This design was run with modified .lib files in place of the original ASAP7 PDK's. Gate delays, capacitances and power were changed (see the excerpt below), so these are not the results of the original ASAP7. The PDK's .lef, .gds and wire RC files are unchanged.

<file path="config.mk">
export PLATFORM = asap7
export DESIGN_NAME = mux_sel_buf
export DESIGN_NICKNAME = d
export VERILOG_FILES = /design/src/rtl/alu_pkg.sv /design/src/rtl/mux_sel_buf_sel_buf2.sv /design/src/rtl/mux_sel_buf.sv
export SDC_FILE = /design/constraint.sdc
export NUM_CORES = 1
export LEC_CHECK = 0
export BUFFER_PORTS_ARGS = -buffer_cell BUFx3_ASAP7_75t_R
export CELL_PAD_IN_SITES_DETAIL_PLACEMENT = 2
export CELL_PAD_IN_SITES_GLOBAL_PLACEMENT = 2
export CORE_MARGIN = 0.5
export CORE_UTILIZATION = 31
export CORNER = WC
export DETAILED_ROUTE_END_ITERATION = 10
export MAX_ROUTING_LAYER = M5
export PLACE_DENSITY = 0.77
export SYNTH_ARGS = -nofsm -noshare
export SYNTH_HDL_FRONTEND = slang
export SYNTH_HIERARCHICAL = 1
export SYNTH_MINIMUM_KEEP_SIZE = 0
export SYNTH_SLANG_ARGS = --single-unit
export WC_NLDM_LIB_FILES = /design/modified/asap7sc7p5t_AO_RVT_SS_nldm_211120.lib /design/modified/asap7sc7p5t_INVBUF_RVT_SS_nldm_220122.lib /design/modified/asap7sc7p5t_OA_RVT_SS_nldm_211120.lib /design/modified/asap7sc7p5t_SIMPLE_RVT_SS_nldm_211120.lib /design/modified/asap7sc7p5t_SEQ_RVT_SS_nldm_220123.lib
</file>
<file path="constraint.sdc">
# times in ps, capacitances in fF
create_clock -name clk -period 450 [get_ports clk]
set_input_delay 135 -clock clk [delete_from_list [all_inputs] [get_ports clk]]
set_output_delay 135 -clock clk [all_outputs]
set_load 0.5 [all_outputs]
</file>
<file path="src/rtl/alu_pkg.sv">
// Shared ALU types and constants.
// Used by the result selector and its output buffer.
package alu_pkg;

   localparam int ALU_WIDTH   = 32;
   localparam int ALU_NUM_SRC = 4;

   typedef logic [ALU_WIDTH-1:0] alu_word_t;

   // Occupancy of a 2-entry buffer: 0, 1 or 2.
   localparam int BUF_DEPTH = 2;
   typedef logic [1:0] buf_cnt_t;

   localparam buf_cnt_t BUF_EMPTY = 2'd0;
   localparam buf_cnt_t BUF_FULL  = 2'd2;

endpackage

</file>
<file path="src/rtl/mux_sel_buf_sel_buf2.sv">
// sel_buf2: generic 2-entry valid/ready buffer.
// Ports:
//   clk, reset (sync, active-high)
//   in_valid/in_ready/in_data   : upstream handshake
//   out_valid/out_ready/out_data: downstream handshake
// in_ready depends only on registered occupancy, so there is no path
// from out_ready to in_ready. out_data is zero while the buffer is empty.
module sel_buf2
   import alu_pkg::*;
#(
   parameter int WIDTH = ALU_WIDTH
) (
   input  logic             clk,
   input  logic             reset,
   input  logic             in_valid,
   output logic             in_ready,
   input  logic [WIDTH-1:0] in_data,
   output logic             out_valid,
   input  logic             out_ready,
   output logic [WIDTH-1:0] out_data
);

   buf_cnt_t         count;
   logic             head;
   logic             tail;
   logic [WIDTH-1:0] mem [BUF_DEPTH];

   logic push;
   logic pop;

   assign in_ready  = (count != BUF_FULL);
   assign out_valid = (count != BUF_EMPTY);

   assign push = in_valid && in_ready;
   assign pop  = out_valid && out_ready;

   // Pointer and occupancy state. On a simultaneous push and pop with
   // one entry held, head moves onto the entry just written.
   always_ff @(posedge clk) begin
      if (reset) begin
         count <= BUF_EMPTY;
         head  <= 1'b0;
         tail  <= 1'b0;
      end else begin
         if (push) tail <= ~tail;
         if (pop)  head <= ~head;
         unique case ({push, pop})
            2'b10:   count <= count + 2'd1;
            2'b01:   count <= count - 2'd1;
            default: count <= count;
         endcase
      end
   end

   // Storage is not reset; stale contents are hidden by the output mask.
   always_ff @(posedge clk) begin
      if (push) mem[tail] <= in_data;
   end

   assign out_data = out_valid ? mem[head] : '0;

endmodule

</file>
<file path="src/rtl/mux_sel_buf.sv">
// mux_sel_buf: NUM_IN-way gated word selector feeding a 2-entry buffer.
// Ports:
//   clk, reset (sync, active-high)
//   in_bus (NUM_IN packed words), sel, en, in_valid -> in_ready
//   out_data, out_valid <- out_ready
//   sel_err (sticky, out-of-range select accepted), err_clr
module mux_sel_buf
   import alu_pkg::*;
#(
   parameter int WIDTH  = ALU_WIDTH,
   parameter int NUM_IN = ALU_NUM_SRC,
   parameter int SEL_W  = $clog2(NUM_IN)
) (
   input  logic                    clk,
   input  logic                    reset,
   input  logic [NUM_IN*WIDTH-1:0] in_bus,
   input  logic [SEL_W-1:0]        sel,
   input  logic                    en,
   input  logic                    in_valid,
   output logic                    in_ready,
   output logic [WIDTH-1:0]        out_data,
   output logic                    out_valid,
   input  logic                    out_ready,
   output logic                    sel_err,
   input  logic                    err_clr
);

   // An index with no matching word (only possible when NUM_IN is not
   // a power of two) yields zero, same as a disabled result.
   function automatic logic [WIDTH-1:0] pick(
      input logic [NUM_IN*WIDTH-1:0] bus,
      input logic [SEL_W-1:0]        idx,
      input logic                    gate
   );
      logic [WIDTH-1:0] r;
      r = '0;
      for (int i = 0; i < NUM_IN; i++) begin
         if (int'(idx) == i) r = bus[i*WIDTH +: WIDTH];
      end
      return gate ? r : '0;
   endfunction

   logic [WIDTH-1:0] result;
   logic             sel_bad;
   logic             push;

   assign result  = pick(in_bus, sel, en);
   assign sel_bad = (int'(sel) >= NUM_IN);
   assign push    = in_valid && in_ready;

   sel_buf2 #(
      .WIDTH(WIDTH)
   ) u_buf (
      .clk      (clk),
      .reset    (reset),
      .in_valid (in_valid),
      .in_ready (in_ready),
      .in_data  (result),
      .out_valid(out_valid),
      .out_ready(out_ready),
      .out_data (out_data)
   );

   // A new error in the same cycle as a clear keeps the flag set.
   always_ff @(posedge clk) begin
      if (reset) begin
         sel_err <= 1'b0;
      end else if (push && sel_bad) begin
         sel_err <= 1'b1;
      end else if (err_clr) begin
         sel_err <= 1'b0;
      end
   end

endmodule

</file>
<file path="asap7_excerpts/config.mk">
# Excerpt of asap7/config.mk
# A value set with ?= is a default, which the design's own settings replace.
export DONT_USE_CELLS          = *x1p*_ASAP7* *xp*_ASAP7*
export DONT_USE_CELLS          += SDF* ICG*
export PLACE_DENSITY ?= 0.60
export MIN_ROUTING_LAYER       ?= M2
export MIN_CLK_ROUTING_LAYER   ?= M4
export MAX_ROUTING_LAYER       ?= M7
</file>
<file path="asap7_excerpts/tech.lef">
# Excerpt of asap7/lef/asap7_tech_1x_201209.lef
LAYER M2
  TYPE ROUTING ;
  DIRECTION HORIZONTAL ;
  WIDTH 0.018 ;
  PITCH 0.045 0.036 ;
END M2
LAYER M3
  TYPE ROUTING ;
  DIRECTION VERTICAL ;
  PITCH 0.036 ;
  WIDTH 0.018 ;
END M3
LAYER M4
  TYPE ROUTING ;
  DIRECTION HORIZONTAL ;
  PITCH 0.048 ;
  WIDTH 0.024 ;
END M4
LAYER M5
  TYPE ROUTING ;
  DIRECTION VERTICAL ;
  PITCH 0.048 ;
  WIDTH 0.024 ;
END M5
LAYER M6
  TYPE ROUTING ;
  DIRECTION HORIZONTAL ;
  PITCH 0.064 ;
  WIDTH 0.032 ;
END M6
LAYER M7
  TYPE ROUTING ;
  DIRECTION VERTICAL ;
  PITCH 0.064 ;
  WIDTH 0.032 ;
  TYPE ROUTING ;
  DIRECTION VERTICAL ;
END M7
# Excerpt of asap7/lef/asap7sc7p5t_28_R_1x_220121a.lef
SITE asap7sc7p5t
  CLASS CORE ;
  SIZE 0.054 BY 0.270 ;
END asap7sc7p5t
</file>
<file path="asap7_excerpts/setRC.tcl">
# Excerpt of asap7/setRC.tcl
# kohm/um and fF/um, for estimates until the routed wires are extracted.
set_layer_rc -layer M2 -resistance 4.62311E-02 -capacitance 1.84542E-01
set_layer_rc -layer M3 -resistance 3.63251E-02 -capacitance 1.53955E-01
set_layer_rc -layer M4 -resistance 2.03083E-02 -capacitance 1.89434E-01
set_layer_rc -layer M5 -resistance 1.93005E-02 -capacitance 1.71593E-01
set_layer_rc -layer M6 -resistance 1.18619E-02 -capacitance 1.76146E-01
set_layer_rc -layer M7 -resistance 1.25311E-02 -capacitance 1.47030E-01
set_wire_rc -signal -resistance 3.23151E-02 -capacitance 1.73323E-01
set_wire_rc -clock -resistance 5.13971E-02 -capacitance 1.44549E-01
</file>
<file path="asap7_excerpts/modified/cells.lib">
/* modified .lib: these are not the original PDK's values */
/* An excerpt, not the whole library; the values are the modified ones that the flow read. Cells:
   for some kinds of gate, the type with the most instances after synthesis of run 1. It also covers
   part of the worst setup path after synthesis of run 1. Delay tables are given for some arcs of
   that path, cut to the rows and columns near its slews and loads. Where several tables fit an
   arc's edges, the slowest sets its delay; tables that set no delay on this path are left out.
   Further tables are examples, with their first few index points only. Units and nominal
   conditions, the same in each file, are given once. Everything else is left out. */
/* /design/modified/asap7sc7p5t_AO_RVT_SS_nldm_211120.lib (modified) */
library (asap7sc7p5t_AO_RVT_SS_nldm_211120) {
  delay_model : table_lookup;
  capacitive_load_unit (1,ff);
  leakage_power_unit : "1pW";
  time_unit : "1ps";
  voltage_unit : "1V";
  input_threshold_pct_fall : 50;
  input_threshold_pct_rise : 50;
  nom_voltage : 0.63;
  output_threshold_pct_fall : 50;
  output_threshold_pct_rise : 50;
  slew_lower_threshold_pct_fall : 10;
  slew_lower_threshold_pct_rise : 10;
  slew_upper_threshold_pct_fall : 90;
  slew_upper_threshold_pct_rise : 90;
  lu_table_template (delay_template_7x7_x1) {
    variable_1 : input_net_transition;
    variable_2 : total_output_net_capacitance;
  }
  cell (AO21x1_ASAP7_75t_R) {
    area : 0.08748;
    leakage_power () {
      value : 2760.34;
    }
    pin (Y) {
      direction : output;
      function : "(A1 * A2) + (B)";
      timing () {
        related_pin : "A1";
        timing_sense : positive_unate;
        timing_type : combinational;
        cell_rise (delay_template_7x7_x1) {
          index_1 ("5, 10");
          index_2 ("0.72, 1.44");
          values ( \
            "14.2276, 17.2552", \
            "14.9557, 17.985" \
          );
        }
      }
    }
    pin (A1) {
      direction : input;
      capacitance : 0.452765;
    }
    pin (A2) {
      direction : input;
      capacitance : 0.464862;
    }
    pin (B) {
      direction : input;
      capacitance : 0.465644;
    }
  }
}
/* /design/modified/asap7sc7p5t_INVBUF_RVT_SS_nldm_220122.lib (modified) */
library (asap7sc7p5t_INVBUF_RVT_SS_nldm_211120) {
  lu_table_template (delay_template_7x7_x1) {
    variable_1 : input_net_transition;
    variable_2 : total_output_net_capacitance;
  }
  power_lut_template (power_template_7x7_x1) {
    variable_1 : input_transition_time;
    variable_2 : total_output_net_capacitance;
  }
  cell (BUFx2_ASAP7_75t_R) {
    area : 0.0729;
    leakage_power () {
      value : 2187.64;
    }
    pin (Y) {
      direction : output;
      function : "A";
      timing () {
        related_pin : "A";
        timing_sense : positive_unate;
        timing_type : combinational;
        cell_fall (delay_template_7x7_x1) {
          index_1 ("5, 10, 20, 40, 80, 160");
          index_2 ("1.44, 2.88, 5.76");
          values ( \
            "20.2138, 23.6062, 29.3729", \
            "21.4198, 24.8013, 30.5762", \
            "24.0596, 27.4531, 33.2203", \
            "29.1921, 32.5912, 38.3354", \
            "37.2929, 40.9172, 46.8825", \
            "47.8841, 51.897, 58.175" \
          );
        }
      }
      internal_power () {
        related_pin : "A";
        rise_power (power_template_7x7_x1) {
          index_1 ("5, 10");
          index_2 ("1.44, 2.88, 5.76");
          values ( \
            "0.171168, 0.178964, 0.185065", \
            "0.168801, 0.176336, 0.182502" \
          );
        }
      }
    }
    pin (A) {
      direction : input;
      capacitance : 0.63819;
    }
  }
  cell (INVx1_ASAP7_75t_R) {
    area : 0.04374;
    leakage_power () {
      value : 1265.81;
    }
    pin (Y) {
      direction : output;
      function : "!A";
      timing () {
        related_pin : "A";
        timing_sense : negative_unate;
        timing_type : combinational;
        cell_rise (delay_template_7x7_x1) {
          index_1 ("5, 10");
          index_2 ("0.72, 1.44");
          values ( \
            "10.1348, 14.9158", \
            "11.9396, 16.7536" \
          );
        }
      }
    }
    pin (A) {
      direction : input;
      capacitance : 0.711882;
    }
  }
}
/* /design/modified/asap7sc7p5t_OA_RVT_SS_nldm_211120.lib (modified) */
library (asap7sc7p5t_OA_RVT_SS_nldm_211120) {
  lu_table_template (delay_template_7x7_x1) {
    variable_1 : input_net_transition;
    variable_2 : total_output_net_capacitance;
  }
  cell (OA211x2_ASAP7_75t_R) {
    area : 0.11664;
    leakage_power () {
      value : 3344.63;
    }
    pin (Y) {
      direction : output;
      function : "(A1 * B * C) + (A2 * B * C)";
      timing () {
        related_pin : "B";
        timing_sense : positive_unate;
        timing_type : combinational;
        when : "(A1 * A2 * C)";
        cell_fall (delay_template_7x7_x1) {
          index_1 ("5, 10, 20, 40");
          index_2 ("1.44, 2.88, 5.76");
          values ( \
            "33.7123, 37.6854, 43.945", \
            "34.7961, 38.7803, 45.0409", \
            "36.8458, 40.8283, 47.0792", \
            "41.3414, 45.3212, 51.6023" \
          );
        }
      }
    }
    pin (A1) {
      direction : input;
      capacitance : 0.398216;
    }
    pin (A2) {
      direction : input;
      capacitance : 0.423635;
    }
    pin (B) {
      direction : input;
      capacitance : 0.321149;
    }
    pin (C) {
      direction : input;
      capacitance : 0.330137;
    }
  }
}
/* /design/modified/asap7sc7p5t_SIMPLE_RVT_SS_nldm_211120.lib (modified) */
library (asap7sc7p5t_SIMPLE_RVT_SS_nldm_211120) {
  lu_table_template (delay_template_7x7_x1) {
    variable_1 : input_net_transition;
    variable_2 : total_output_net_capacitance;
  }
  power_lut_template (power_template_7x7_x1) {
    variable_1 : input_transition_time;
    variable_2 : total_output_net_capacitance;
  }
  cell (AND2x2_ASAP7_75t_R) {
    area : 0.08748;
    leakage_power () {
      value : 5329.97;
    }
    pin (Y) {
      direction : output;
      function : "(A * B)";
      timing () {
        related_pin : "A";
        timing_sense : positive_unate;
        timing_type : combinational;
        cell_rise (delay_template_7x7_x1) {
          index_1 ("5, 10, 20");
          index_2 ("1.44, 2.88, 5.76");
          values ( \
            "22.6653, 27.2099, 35.2144", \
            "23.8074, 28.3498, 36.3599", \
            "25.9057, 30.4339, 38.4415" \
          );
        }
      }
    }
    pin (A) {
      direction : input;
      capacitance : 0.425121;
    }
    pin (B) {
      direction : input;
      capacitance : 0.465869;
    }
  }
  cell (NAND2x1_ASAP7_75t_R) {
    area : 0.08748;
    leakage_power () {
      value : 2345.77;
    }
    pin (Y) {
      direction : output;
      function : "(!A) + (!B)";
    }
    pin (A) {
      direction : input;
      capacitance : 1.13763;
    }
    pin (B) {
      direction : input;
      capacitance : 1.13707;
    }
  }
  cell (NAND2x2_ASAP7_75t_R) {
    area : 0.1458;
    pin (Y) {
      direction : output;
      function : "(!A) + (!B)";
      timing () {
        related_pin : "B";
        timing_sense : negative_unate;
        timing_type : combinational;
        cell_fall (delay_template_7x7_x1) {
          index_1 ("40, 80, 160");
          index_2 ("2.88, 5.76");
          values ( \
            "22.4044, 30.1286", \
            "29.2019, 39.769", \
            "37.5158, 52.3192" \
          );
        }
      }
    }
    pin (A) {
      direction : input;
      capacitance : 2.2032;
    }
    pin (B) {
      direction : input;
      capacitance : 2.35047;
    }
  }
  cell (NOR2x1_ASAP7_75t_R) {
    area : 0.08748;
    leakage_power () {
      value : 1825.92;
    }
    pin (Y) {
      direction : output;
      function : "(!A * !B)";
      timing () {
        related_pin : "A";
        timing_sense : negative_unate;
        timing_type : combinational;
        cell_rise (delay_template_7x7_x1) {
          index_1 ("5, 10, 20");
          index_2 ("0.72, 1.44");
          values ( \
            "11.4347, 15.2477", \
            "12.773, 16.6143", \
            "15.0898, 18.9599" \
          );
        }
      }
      internal_power () {
        related_pin : "B";
        rise_power (power_template_7x7_x1) {
          index_1 ("5, 10, 20");
          index_2 ("0.72, 1.44, 2.88");
          values ( \
            "0.179063, 0.181669, 0.1831", \
            "0.174262, 0.177388, 0.180003", \
            "0.170389, 0.172932, 0.176836" \
          );
        }
      }
    }
    pin (A) {
      direction : input;
      capacitance : 1.08124;
    }
    pin (B) {
      direction : input;
      capacitance : 1.099;
    }
  }
  cell (OR3x1_ASAP7_75t_R) {
    area : 0.08748;
    leakage_power () {
      value : 1934.8;
    }
    pin (Y) {
      direction : output;
      function : "(A) + (B) + (C)";
      timing () {
        related_pin : "A";
        timing_sense : positive_unate;
        timing_type : combinational;
        cell_rise (delay_template_7x7_x1) {
          index_1 ("5, 10, 20");
          index_2 ("0.72, 1.44, 2.88");
          values ( \
            "12.513, 15.683, 21.7574", \
            "13.6474, 16.833, 22.936", \
            "15.9097, 19.0783, 25.112" \
          );
        }
      }
    }
    pin (A) {
      direction : input;
      capacitance : 0.571146;
    }
    pin (B) {
      direction : input;
      capacitance : 0.531339;
    }
    pin (C) {
      direction : input;
      capacitance : 0.531881;
    }
  }
  cell (TIELOx1_ASAP7_75t_R) {
    area : 0.04374;
    leakage_power () {
      value : 3.34276;
    }
    pin (L) {
      direction : output;
      function : "0";
    }
  }
  cell (XNOR2x2_ASAP7_75t_R) {
    area : 0.16038;
    leakage_power () {
      value : 4755.94;
    }
    pin (Y) {
      direction : output;
      function : "(A * B) + (!A * !B)";
      timing () {
        related_pin : "A";
        timing_sense : positive_unate;
        timing_type : combinational;
        when : "B";
        cell_rise (delay_template_7x7_x1) {
          index_1 ("5, 10, 20");
          index_2 ("1.44, 2.88, 5.76");
          values ( \
            "26.7475, 31.6838, 40.2128", \
            "27.8575, 32.7955, 41.3254", \
            "30.0453, 34.9743, 43.5068" \
          );
        }
      }
    }
    pin (A) {
      direction : input;
      capacitance : 0.974366;
    }
    pin (B) {
      direction : input;
      capacitance : 0.927494;
    }
  }
}
/* /design/modified/asap7sc7p5t_SEQ_RVT_SS_nldm_220123.lib (modified) */
library (asap7sc7p5t_SEQ_RVT_SS_nldm_220123) {
  lu_table_template (delay_template_7x7) {
    variable_1 : input_net_transition;
    variable_2 : total_output_net_capacitance;
  }
  power_lut_template (passive_power_template_7x1) {
    variable_1 : input_transition_time;
  }
  cell (DFFHQNx1_ASAP7_75t_R) {
    area : 0.2916;
    leakage_power () {
      value : 6516.86;
    }
    pin (QN) {
      direction : output;
      function : "IQN";
      timing () {
        related_pin : "CLK";
        timing_sense : non_unate;
        timing_type : rising_edge;
        cell_rise (delay_template_7x7) {
          index_1 ("5, 10");
          index_2 ("5.76, 11.52");
          values ( \
            "110.158, 148.157", \
            "111.962, 149.964" \
          );
        }
      }
    }
    pin (CLK) {
      direction : input;
      capacitance : 0.460037;
      internal_power () {
        when : "(!D * !QN)";
        fall_power (passive_power_template_7x1) {
          index_1 ("5, 10, 20");
          values ( \
            "0.43325, 0.431231, 0.427298" \
          );
        }
      }
    }
    pin (D) {
      direction : input;
      capacitance : 0.540468;
    }
    ff (IQN,IQNN) {
      clocked_on : "CLK";
      next_state : "!D";
    }
  }
}
</file>
Results with the modified .lib:
Word-level counts from Yosys, hierarchy flattened
Memory sizes are Yosys's and may differ from the RTL's. A register that Yosys moved wholly into a read port is not among the register bits.
Cells that the tools add are included.
{ "word_totals": {"elab_cells": 30, "n_memories": 1, "output_inout_bits": 35, "ram_bits": 64, "ff_bits": 4} }
{ "classes": {"reduce_logical": 5, "n_addsub": 2, "n_eq_ne": 6, "bitwise": 2, "n_mux": 11} }
{ "memory_table": {"columns": ["name", "words", "width", "rd", "rd_clocked_by_memory_dff", "wr", "line_no", "rtl"], "rows": [
  ["u_buf.mem", 2, 32, 1, 1, 1, "mux_sel_buf_sel_buf2.sv:26", "logic [WIDTH-1:0] mem [BUF_DEPTH];"]
]} }
{ "op_table": {"columns": ["op", "count"], "rows": [
  ["$mux W32", 6],
  ["$eq A2 B2 Y1 const B", 3],
  ["$eq A2 B1 Y1 const B", 2],
  ["$mux W1", 4],
  ["$pmux W2 S2", 1],
  ["$reduce_bool A2 Y1", 2],
  ["$add A2 B1 Y2 const B", 1],
  ["$logic_and A1 B1 Y1", 2],
  ["$logic_not A2 Y1", 1],
  ["$ne A2 B2 Y1 const B", 1],
  ["$not A1 Y1", 2],
  ["$sub A2 B1 Y2 const B", 1]
]} }

Depth between registers and ports, before layout
Gate-level depths: netlist of run 1.
{ "depth": {"word_depth": 6, "ltp_mapped": 6, "mapped_depth_nobuf": 4} }

Modules after synthesis
The synthesis of run 1 kept the hierarchy.
{ "by_module_without_submodules": {"columns": ["module", "n_inst", "area_each_um2", "seq_area_each_um2", "cells_per_inst"], "rows": [
  ["sel_buf2", 1, 48.070, 20.120, 376],
  ["mux_sel_buf", 1, 20.499, 0.000, 221]
]} }

Worst setup path after synthesis of run 1
No wires, ideal clock.
{ "synth_path": {"path_kind": "flip-flop to output port", "from": "register u_buf.count[0]", "to": "output port out_data[22]", "path_stages_with_launch": 5, "slack_ps": 77.0, "arrival_ps": 238.0, "t_required_ps": 315.0, "path_cell_list": "DFFHQNx1 > NAND2x2 > BUFx2 > OA211x2 > BUFx2"} }
{ "synth_between": {"elab_chain_len": 2} }
{ "synth_lines": {"columns": ["element", "line_no", "rtl"], "rows": [
  ["from (decl)", "mux_sel_buf_sel_buf2.sv:23", "buf_cnt_t count;"],
  ["from (signal assigned)", "mux_sel_buf_sel_buf2.sv:48", "2'b10: count <= count + 2'd1;"],
  ["from (signal assigned)", "mux_sel_buf_sel_buf2.sv:49", "2'b01: count <= count - 2'd1;"],
  ["from (signal assigned)", "mux_sel_buf_sel_buf2.sv:50", "default: count <= count;"],
  ["$reduce_bool A2 Y1", "mux_sel_buf_sel_buf2.sv:32", "assign out_valid = (count != BUF_EMPTY);"],
  ["named net out_valid", "mux_sel_buf.sv:22", "output logic out_valid,"],
  ["$mux W32", "mux_sel_buf_sel_buf2.sv:60", "assign out_data = out_valid ? mem[head] : '0;"],
  ["to (decl)", "mux_sel_buf.sv:21", "output logic [WIDTH-1:0] out_data,"]
]} }
The timed path passes the listed nets, and every way through them passes these cells.

The excerpt's cells in the synthesized netlist of run 1
{ "synth_cells_by_type": {"columns": ["cell", "count", "total_area_um2"], "rows": [
  ["BUFx2", 86, 6.269],
  ["DFFHQNx1", 69, 20.120],
  ["NOR2x1", 67, 5.861],
  ["AND2x2", 65, 5.686],
  ["AO21x1", 51, 4.461],
  ["INVx1", 38, 1.662],
  ["NAND2x1", 36, 3.149],
  ["OA211x2", 35, 4.082],
  ["OR3x1", 2, 0.175],
  ["XNOR2x2", 1, 0.160],
  ["NAND2x2", 1, 0.146],
  ["TIELOx1", 1, 0.044],
  ["types not in the excerpt (11)", 145, 16.752],
  ["total", 597, 68.570]
]} }

Worst setup path after synthesis of run 1, arc by arc
No wires, ideal clock.
{ "synth_path_start": {"path_kind": "flip-flop to output port", "launch_clock_arrival_ps": 0.0} }
{ "synth_path_arcs": {"columns": ["cell", "pins", "edge_in_out", "input_slew_ps", "output_load_fF", "arc_delay_ps", "t_out_ps"], "rows": [
  ["DFFHQNx1", "CLK to QN", "rise to rise", 0.0, 6.45, 112.9, 112.9],
  ["NAND2x2", "B to Y", "rise to fall", 106.5, 4.00, 36.6, 149.6],
  ["BUFx2", "A to Y", "fall to fall", 43.4, 3.35, 34.2, 183.8],
  ["OA211x2", "B to Y", "fall to fall", 17.9, 0.64, 34.2, 218.0],
  ["BUFx2", "A to Y", "fall to fall", 13.1, 0.50, 20.0, 238.0]
]} }
{ "synth_capture": {"arrival_ps": 238.0, "t_required_ps": 315.0, "slack_ps": 77.0} }

Results with the modified .lib:
==> impl_metrics.tcl, run 1 <==
set metrics [dict create \
    period_needed_ps 454 \
    syn_area_um2 68.6 \
    seq_area_um2 20.2 \
    r2r-end "u_buf/mem[1][8]$_DFFE_PP_" \
    antenna_cells 0 \
    clk_latency_ps 66 \
    clkPwrFrac_pct 22.9 \
    hold_class "input pin to register" \
    max_slew.worst_pin.slew_ps 115 \
    powerDensity_mw_per_mm2 6050 \
    cp_top_family "flip-flops" \
    viasPerCell 6.50 \
    ys_types 23 \
    port_buffers 168 \
    drt-initial-drc-count 145 \
    cts-root-buf "BUFx4" \
    finalHoldViolCount 0 \
    cts_max_level 3 \
    drc 0 \
    cts.sinks 69 \
    power_frac_comb_pct 35.6 \
    wl_per_cell_um 2.18 \
    multi_input_area_um2 37.5 \
    grt_pass1_vias 5377 \
    failed_checks "setup timing" \
    cts_buffer_depth 2 \
    min_to "u_buf/count[1]$_SDFFE_PP0P_" \
    final_design_area_no_fill_um2 81.9 \
    yosysSeqAreaShare_pct 29.3 \
    synth_cells 597 \
    die_x_um 15.9 \
    min_path_cells 2 \
    worst_slack_ps -4.24 \
    grt_max_degree 65 \
    min_from "reset" \
    power_w 0.000495 \
    ys_warn_count 33 \
    internal_power_w 0.000358 \
    grt_pass1_wl_um 2620 \
    die_height_um 15.9 \
    detailed_place_hpwl_um 1280 \
    syn2layout_area_growth_pct 19.4 \
    vdd_ir_drop_max_v 0.00161 \
    critPathRequiredTime_ps 315 \
    post_dp_cell_area_um2 77.7 \
    relSlewSlack_pct 64.0 \
    crit_fanout 32 \
    drv_slew 0 \
    fp-row-count 54 \
    n_fill_cell 1352 \
    synth_nets 733 \
    cts_tree "done" \
    clock_skew_ps 5.42 \
    p_sw_w 0.000135 \
    cts_made_buffers 9 \
    drive_above_1_share_pct 53.9 \
    path_clk_slew_ps 26 \
    power.leakage_nw 1830 \
    critical_path_buf_inv_count 3 \
    rsz0062_at_grt "true" \
    synth_seq_cells 69 \
    dieArea_um2 252 \
    cts_hold_buf 0 \
    p_sw_share_pct 27.3 \
    crit_chain "BUFx3, BUFx16f, NAND2x1, OA211x2, BUFx3" \
    max_freq_ghz 2.20 \
    ioPinCount 171 \
    critPathArrivalTime_ps 319 \
    crit_type "register to output port" \
    drt_first_pass_iters 4 \
    vias 5202 \
    crit_path_frequent_cell "BUFx3" \
    status "complete, but fails checks" \
    gp_congestion 0.609 \
    grtUsageTotal_pct 10.6 \
    crit_path_end_kind "output port" \
    regToRegSetupSlack_ps 105 \
    antenna_left 0 \
    syn_avg_cell_area_um2 0.115 \
    max_cap_violations 0 \
    p_seq_share_pct 41.5 \
    grt_overflow_total 0 \
    wl_um 1740 \
    final_common_cell "BUFx3" \
    rr_startpoint "u_buf/count[1]$_SDFFE_PP0P_" \
    mostFrequentLayoutCells "172 x BUFx3, 67 x NOR2x1, 67 x DFFHQNx1, 65 x AND2x2, 51 x AO21x1" \
    post-route-util_pct 37.9 \
    cp-start-kind "register" \
    cp_slowest_stage_delay_ps 124 \
    period_share_pct 101 \
    nets 823 \
    core_region_area_um2 216 \
    initial_core_util_pct 31.8 \
    r2r_cells 5 \
    setup_viol 9 \
    worst_path_max_delay_cell "DFFHQNx3" \
    place_ws_ps 61.4 \
]
per-stage QoR:
stage	std cells	TNS [ps]	hold slack (ps)
global route	800	-297	70.8
floorplan	597	0	78.8
CTS	795	0	71.7
detailed placement	773	0	83.1
global placement	773	0	80.9
finish	800	-25.3	73.3
area by class of cell:
cell class	count	share of cell area (%)
Inverter	40	2.17
Tie cell	1	0.0534
Tap cell	108	3.85
Clock inverter	3	0.249
Sequential cell	69	24.6
Multi-Input combinational cell	377	45.8
Timing Repair Buffer	189	21.4
Clock buffer	13	1.85
state kept, by name, indices dropped and copies added, names as in the netlist, named ones only:
name and count:
u_buf/tail 1, u_buf/count 2, u_buf/mem 64, u_buf/head 1
worst max path at each step:
stage | to | slack (ps) | depth (start not counted)
finish | out_data[2] | -4 | 5
detailed placement | out_data[11] | 61 | 3
global placement | out_data[11] | 64 | 3
CTS | out_data[11] | 0.7 | 3
floorplan | out_data[22] | 77 | 4
global route | out_data[2] | -15 | 5
what timing repair did:
| action | in CTS | in global routing |
|---|---|---|
| pin swaps | 2 | 3 |
| cloned | 1 | 2 |
| setup buffers | 5 | 3 |
| setup endpoints to repair | 33 | 29 |
| resized for setup | 4 | 14 |
cells by family (layout without fill, tap and decap cells):
logic type | after synthesis | in the layout | synth area share [%]
AO/OA/AOI/OAI | 169 | 169 | 26.9
XOR/XNOR | 1 | 1 | 0.234
buffers and inverters | 151 | 245 | 16.9
flip-flops | 69 | 69 | 29.3
other | 1 | 1 | 0.0638
AND/OR/NAND/NOR | 206 | 207 | 26.5
power by group through the flow:
stage	combinational (W)	sequential (W)	clock, W
after detailed placement	0.000166	0.000209	0
after CTS	0.000169	0.000204	0.000114
after global placement	0.000163	0.000208	0
after global routing	0.000185	0.000207	0.000119
final	0.000176	0.000205	0.000113
after floorplan	0.000141	0.000207	0
cells in the mapped netlist, drive strengths merged:
master  number  area share [%]
NAND2       37             4.8
OR2          1            0.13
OA21         1            0.15
NOR2        67             8.5
AO21        99              14
OR3          2            0.26
OA211       35             6.0
AND3        32             4.1
DFFHQN      69              29
INV         40             2.6
TIELO        1           0.064
AOI21        2            0.34
AND2        67             8.7
XNOR2        1            0.23
AO221       32             6.8
BUF        111              14
metal layers:
metal / global-route usage (%) / wire, um / vias up
M1: - / - / 2124
M2: 19.1 / 755 / 2736
M3: 14.7 / 756 / 259
M4: 3.60 / 149 / 83
M5: 2.73 / 78 / 0
M6: - / 0 / 0
M7: - / 0 / -
(Power assumes the default switching activity.)
==> run 2: changes to the inputs <==
Settings changed: CORE_UTILIZATION 31 to 28, PLACE_DENSITY 0.77 to 0.74.
Clock period 450 ps to 380 ps, I/O delays scaled along.
Results with the modified .lib:
==> run 2 against run 1 <==
Compared with the run above: the flow still finishes with violations (setup timing); first-iteration DRC count fell by 32%; clock power rose by 8%; highest routed layer unchanged; hold slack got worse by 20 ps.
==> impl_metrics.tcl, run 2 (synthesized netlist as in run 1, its figures left out) <==
set metrics [dict create \
    max_cap_violations 0 \
    grt_max_degree 65 \
    max_slew.worst_pin.slew_ps 119 \
    dieArea_um2 277 \
    initial_core_util_pct 28.5 \
    setup_tns_ps -1161 \
    final_design_area_no_fill_um2 82.6 \
    period_share_pct 111 \
    antenna_cells 0 \
    detailed_place_hpwl_um 1350 \
    clk_latency_ps 67 \
    worst-path-stages 5 \
    whs_ps 53.8 \
    cts-root-buf "BUFx4" \
    grt_pass1_vias 5488 \
    cts_tree "done" \
    layoutNonFillerInstCount 812 \
    crit_type "register to output port" \
    top_register "u_buf/mem" \
    critPathRequiredTime_ps 266 \
    min_from "reset" \
    regToRegSetupSlack_ps 58 \
    top_usage_layer "M2" \
    rsz0062_at_grt "true" \
    wl_per_cell_um 2.22 \
    syn2layout_area_growth_pct 20.5 \
    powerDensity_mw_per_mm2 7010 \
    gr-usage-m3_pct 14.8 \
    gp_congestion 0.603 \
    fp-row-count 57 \
    crit_path_end_kind "output port" \
    m4_usage_pct 3.02 \
    post-route-util_pct 34.4 \
    viasPerCell 6.47 \
    grt_pass1_wl_um 2770 \
    rr_startpoint "u_buf/count[1]$_SDFFE_PP0P_" \
    ioPinCount 171 \
    period_needed_ps 420 \
    final_common_cell "BUFx3" \
    grtUsageTotal_pct 10.0 \
    wl_um 1810 \
    min_path_cells 2 \
    cp-start-kind "register" \
    core_region_area_um2 240 \
    max_freq_ghz 2.38 \
    vdd_ir_drop_max_v 0.00185 \
    min_to "u_buf/count[1]$_SDFFE_PP0P_" \
    vias 5255 \
    crit_chain "BUFx6f, BUFx12f, NAND2x2, OA211x2, BUFx3" \
    drt-initial-drc-count 98 \
    critical_path_buf_inv_count 3 \
    top_regs "u_buf/mem: 64 flops, u_buf/count: 2 flops" \
    clock_skew_ps 5.57 \
    failed_checks "setup timing" \
    n_fill_cell 1443 \
    path_clk_slew_ps 26 \
    nets 829 \
    worst_slack_ps -40.3 \
    r2r-end "u_buf/mem[0][27]$_DFFE_PP_" \
    drv_slew 0 \
    drc 0 \
    finalHoldViolCount 0 \
    drive_above_1_share_pct 54.7 \
    use_m2_pct 17.4 \
    power.leakage_nw 1850 \
    status "complete, but fails checks" \
    mostFrequentLayoutCells "171 x BUFx3, 68 x DFFHQNx1, 67 x NOR2x1, 65 x AND2x2, 51 x AO21x1" \
    grt_overflow_total 0 \
    cts_hold_buf 0 \
    antenna_left 0 \
    cp_top_family "flip-flops" \
    cts_buffer_depth 2 \
    critPathArrivalTime_ps 306 \
    largest_reg_flops 64 \
    drt_first_pass_iters 2 \
    die_height_um 16.6 \
    hold_class "input pin to register" \
    cts_made_buffers 9 \
    post_dp_cell_area_um2 78.4 \
    port_buffers 168 \
    relSlewSlack_pct 62.8 \
    r2r_cells 6 \
    cts_max_level 3 \
    place_inst 783 \
    crit_fanout 7 \
    cp_slowest_stage_delay_ps 114 \
    die_x_um 16.6 \
    worst_path_max_delay_cell "DFFHQNx3" \
    setup_viol 32 \
    cts.sinks 69 \
]
## run 2: cell types whose count changed in the layout (fill, tap and decap cells not counted), sizes merged
| cell | delta |
|---|---|
| NAND2 | -1 |
| INV | +1 |
| BUF | +6 |
## run 2: worst register-to-register path, delay by kind of cell, from the launching register on
kind | cells | stage delay, ps
AO/OA/AOI/OAI | 2 | 68
flip-flops | 1 | 100
AND/OR/NAND/NOR | 1 | 37
buffers and inverters | 3 | 101
## run 2: power by group
| group | total [W] | switching, W | internal, W | leakage [nW] |
|---|---|---|---|---|
| registers | 0.000244 | 0.0000293 | 0.000214 | 406 |
| clock network | 0.000122 | 0.0000621 | 0.0000601 | 30.2 |
| logic | 0.000213 | 0.0000725 | 0.000139 | 1410 |
| total | 0.000579 | 0.000164 | 0.000413 | 1850 |
## run 2: how the worst max path moves through the flow
stage	slack, ps	endpoint
after global routing	-52	out_data[12]
after detailed placement	31	out_data[19]
final	-40	out_data[19]
after CTS	-41	out_data[12]
after global placement	31	out_data[19]
after floorplan	28	out_data[22]
## run 2: metal layers
layer,wire length [um],part of all wire (%)
M7,0,0
M4,132,7.3
M3,812,45
M2,776,43
M5,83,4.6
M6,0,0
## run 2: stage by stage
step | setup slack [ps] | power, W
floorplan | 28.0 | 0.000411
finish | -40.3 | 0.000579
CTS | -41.1 | 0.000578
detailed placement | 31.4 | 0.000445
global route | -51.6 | 0.000598
global placement | 31.0 | 0.000441
## run 2: what timing repair did
action | CTS | global route
setup endpoints to repair | 34 | 34
pin swaps | 1 | 1
resized for setup | 32 | 8
setup buffers | 5 | 2
gates cloned | 5 | 2
## run 2: layout make-up
type | instances | area, um^2 | area share, %
Clock buffer | 12 | 1.24 | 1.50
Multi-Input combinational cell | 376 | 37.5 | 45.4
Sequential cell | 69 | 20.1 | 24.4
Timing Repair Buffer | 196 | 18.3 | 22.2
Clock inverter | 4 | 0.277 | 0.335
Inverter | 40 | 1.79 | 2.17
Tie cell | 1 | 0.0437 | 0.0529
Tap cell | 114 | 3.32 | 4.02
==> run 3: changes to the inputs <==
Settings changed: SETUP_SLACK_MARGIN set to 2.0.
Results with the modified .lib:
==> run 3 against run 2 <==
Compared with the run above: the run still ends with setup timing unresolved; design area down 0.58%; non-clock buffer count down 3; register-to-register slack about the same; setup slack better by 0.43 ps; combinational power about the same; clock skew up 0.46 ps; sequential cell count unchanged; utilization down 0.20 points; global-route usage unchanged; critical endpoint unchanged.
==> impl_metrics.tcl, run 3 (synthesized netlist as in run 1, its figures left out) <==
set metrics [dict create \
    max_freq_ghz 2.38 \
    seq_area_um2 20.1 \
    drive_above_1_share_pct 54.5 \
    syn2layout_area_growth_pct 19.8 \
    cts-root-buf "BUFx4" \
    viasPerCell 6.45 \
    status "complete, but fails checks" \
    clk_latency_ps 68 \
    path_clk_slew_ps 27 \
    r2r_cells 6 \
    drt_first_pass_iters 3 \
    dieArea_um2 277 \
    period_needed_ps 420 \
    grt_pass1_vias 5486 \
    powerDensity_mw_per_mm2 7010 \
    antenna_left 0 \
    cts_tree "done" \
    cts_made_buffers 9 \
    initial_core_util_pct 28.5 \
    cts_max_level 3 \
    grt_max_degree 65 \
    detailed_place_hpwl_um 1350 \
    top_regs "u_buf/mem: 64 flops, u_buf/count: 2 flops" \
    r2r-end "u_buf/mem[1][10]$_DFFE_PP_" \
    power_frac_comb_pct 36.4 \
    drc 0 \
    failed_checks "setup timing" \
    cts_buffer_depth 2 \
    worst_slack_ps -39.8 \
    p_sw_share_pct 28.3 \
    post_dp_cell_area_um2 78.4 \
    setup_tns_ps -1177 \
    drv_slew 0 \
    die_height_um 16.6 \
    core_region_area_um2 240 \
    finalHoldViolCount 0 \
    rsz0062_at_grt "true" \
    whs_ps 53.3 \
    hold_class "input pin to register" \
    internal_power_w 0.000411 \
    ioPinCount 171 \
    vdd_ir_drop_max_v 0.00184 \
    final_common_cell "BUFx3" \
    relSlewSlack_pct 63.4 \
    max_cap_violations 0 \
    min_from "reset" \
    place_ws_ps 31.4 \
    crit_fanout 7 \
    mostFrequentLayoutCells "172 x BUFx3, 68 x DFFHQNx1, 67 x NOR2x1, 65 x AND2x2, 51 x AO21x1" \
    top_register "u_buf/mem" \
    wl_per_cell_um 2.21 \
    nets 826 \
    cts.sinks 69 \
    period_share_pct 110 \
    antenna_cells 0 \
    grt_pass1_wl_um 2770 \
    cp-start-kind "register" \
    p_seq_share_pct 42.3 \
    final_design_area_no_fill_um2 82.2 \
    setup_viol 32 \
    multi_input_area_um2 37.5 \
    rr_startpoint "u_buf/count[1]$_SDFFE_PP0P_" \
    power.leakage_nw 1830 \
    max_slew.worst_pin.slew_ps 117 \
    drt-initial-drc-count 93 \
    port_buffers 168 \
    grtUsageTotal_pct 10.0 \
    grt_overflow_total 0 \
    crit_type "register to output port" \
    fp-row-count 57 \
    wl_um 1790 \
    post-route-util_pct 34.2 \
    largest_reg_flops 64 \
    gp_congestion 0.603 \
    clock_skew_ps 6.03 \
    die_x_um 16.6 \
    clkPwrFrac_pct 21.2 \
    critPathRequiredTime_ps 266 \
    endpoint "out_data[19]" \
    n_fill_cell 1444 \
    critPathArrivalTime_ps 306 \
    vias 5219 \
    crit_path_end_kind "output port" \
    cts_hold_buf 0 \
    p_sw_w 0.000163 \
    regToRegSetupSlack_ps 58 \
]
-- run 3: power by group through the flow --
stage | sequential [W] | combinational (W) | clock (W)
floorplan | 0.000245 | 0.000167 | 0
global placement | 0.000246 | 0.000195 | 0
detailed placement | 0.000247 | 0.000198 | 0
CTS | 0.000244 | 0.000211 | 0.000123
global route | 0.000246 | 0.000220 | 0.000129
finish | 0.000244 | 0.000210 | 0.000122
-- run 3: critical path: stages (launching register included) --
cell	delay (ps)
DFFHQNx3	115
BUFx6f	35
BUFx12f	24
NAND2x2	14
OA211x2	30
BUFx3	18
-- run 3: final cells by class --
type | count | area share (%)
flip-flops and latches | 69 | 24.5
clock buffers | 12 | 1.51
inverters | 40 | 2.20
well taps | 114 | 4.05
clock inverters | 4 | 0.337
tie cells | 1 | 0.0532
repair buffers | 193 | 21.7
multi-input cells | 376 | 45.6
-- run 3: worst min-delay path by stage --
| stage | cells past startpoint | slack [ps] | to |
|---|---|---|---|
| detailed placement | 2 | 85 | u_buf/tail$_SDFFE_PP0P_ |
| finish | 2 | 53 | u_buf/count[1]$_SDFFE_PP0P_ |
| global route | 2 | 48 | u_buf/count[1]$_SDFFE_PP0P_ |
| floorplan | 2 | 79 | u_buf/tail$_SDFFE_PP0P_ |
| CTS | 2 | 52 | u_buf/count[1]$_SDFFE_PP0P_ |
| global placement | 2 | 82 | u_buf/tail$_SDFFE_PP0P_ |
-- run 3: per-layer routing --
metal	global-route usage [%]	part of all wire (%)	vias to the layer above	wire, um
M2	17.4	43	2722	777
M4	3.02	7.5	106	134
M1	-	-	2129	-
M5	2.67	4.7	0	84
M6	-	0	0	0
M3	14.8	44	262	792
M7	-	0	-	0
-- run 3: through the flow --
step | std cells | power [W]
after CTS | 808 | 0.000579
after floorplan | 597 | 0.000411
after global placement | 783 | 0.000441
after global routing | 809 | 0.000595
after detailed placement | 783 | 0.000445
final | 809 | 0.000576
-- run 3: what timing repair did --
action                     4_1_cts  5_1_grt
pin swaps                        1        1
cloned                           5        0
hold endpoints to repair         0        0
resized for setup               33        1
setup endpoints to repair       34       34
setup buffers                    5        1
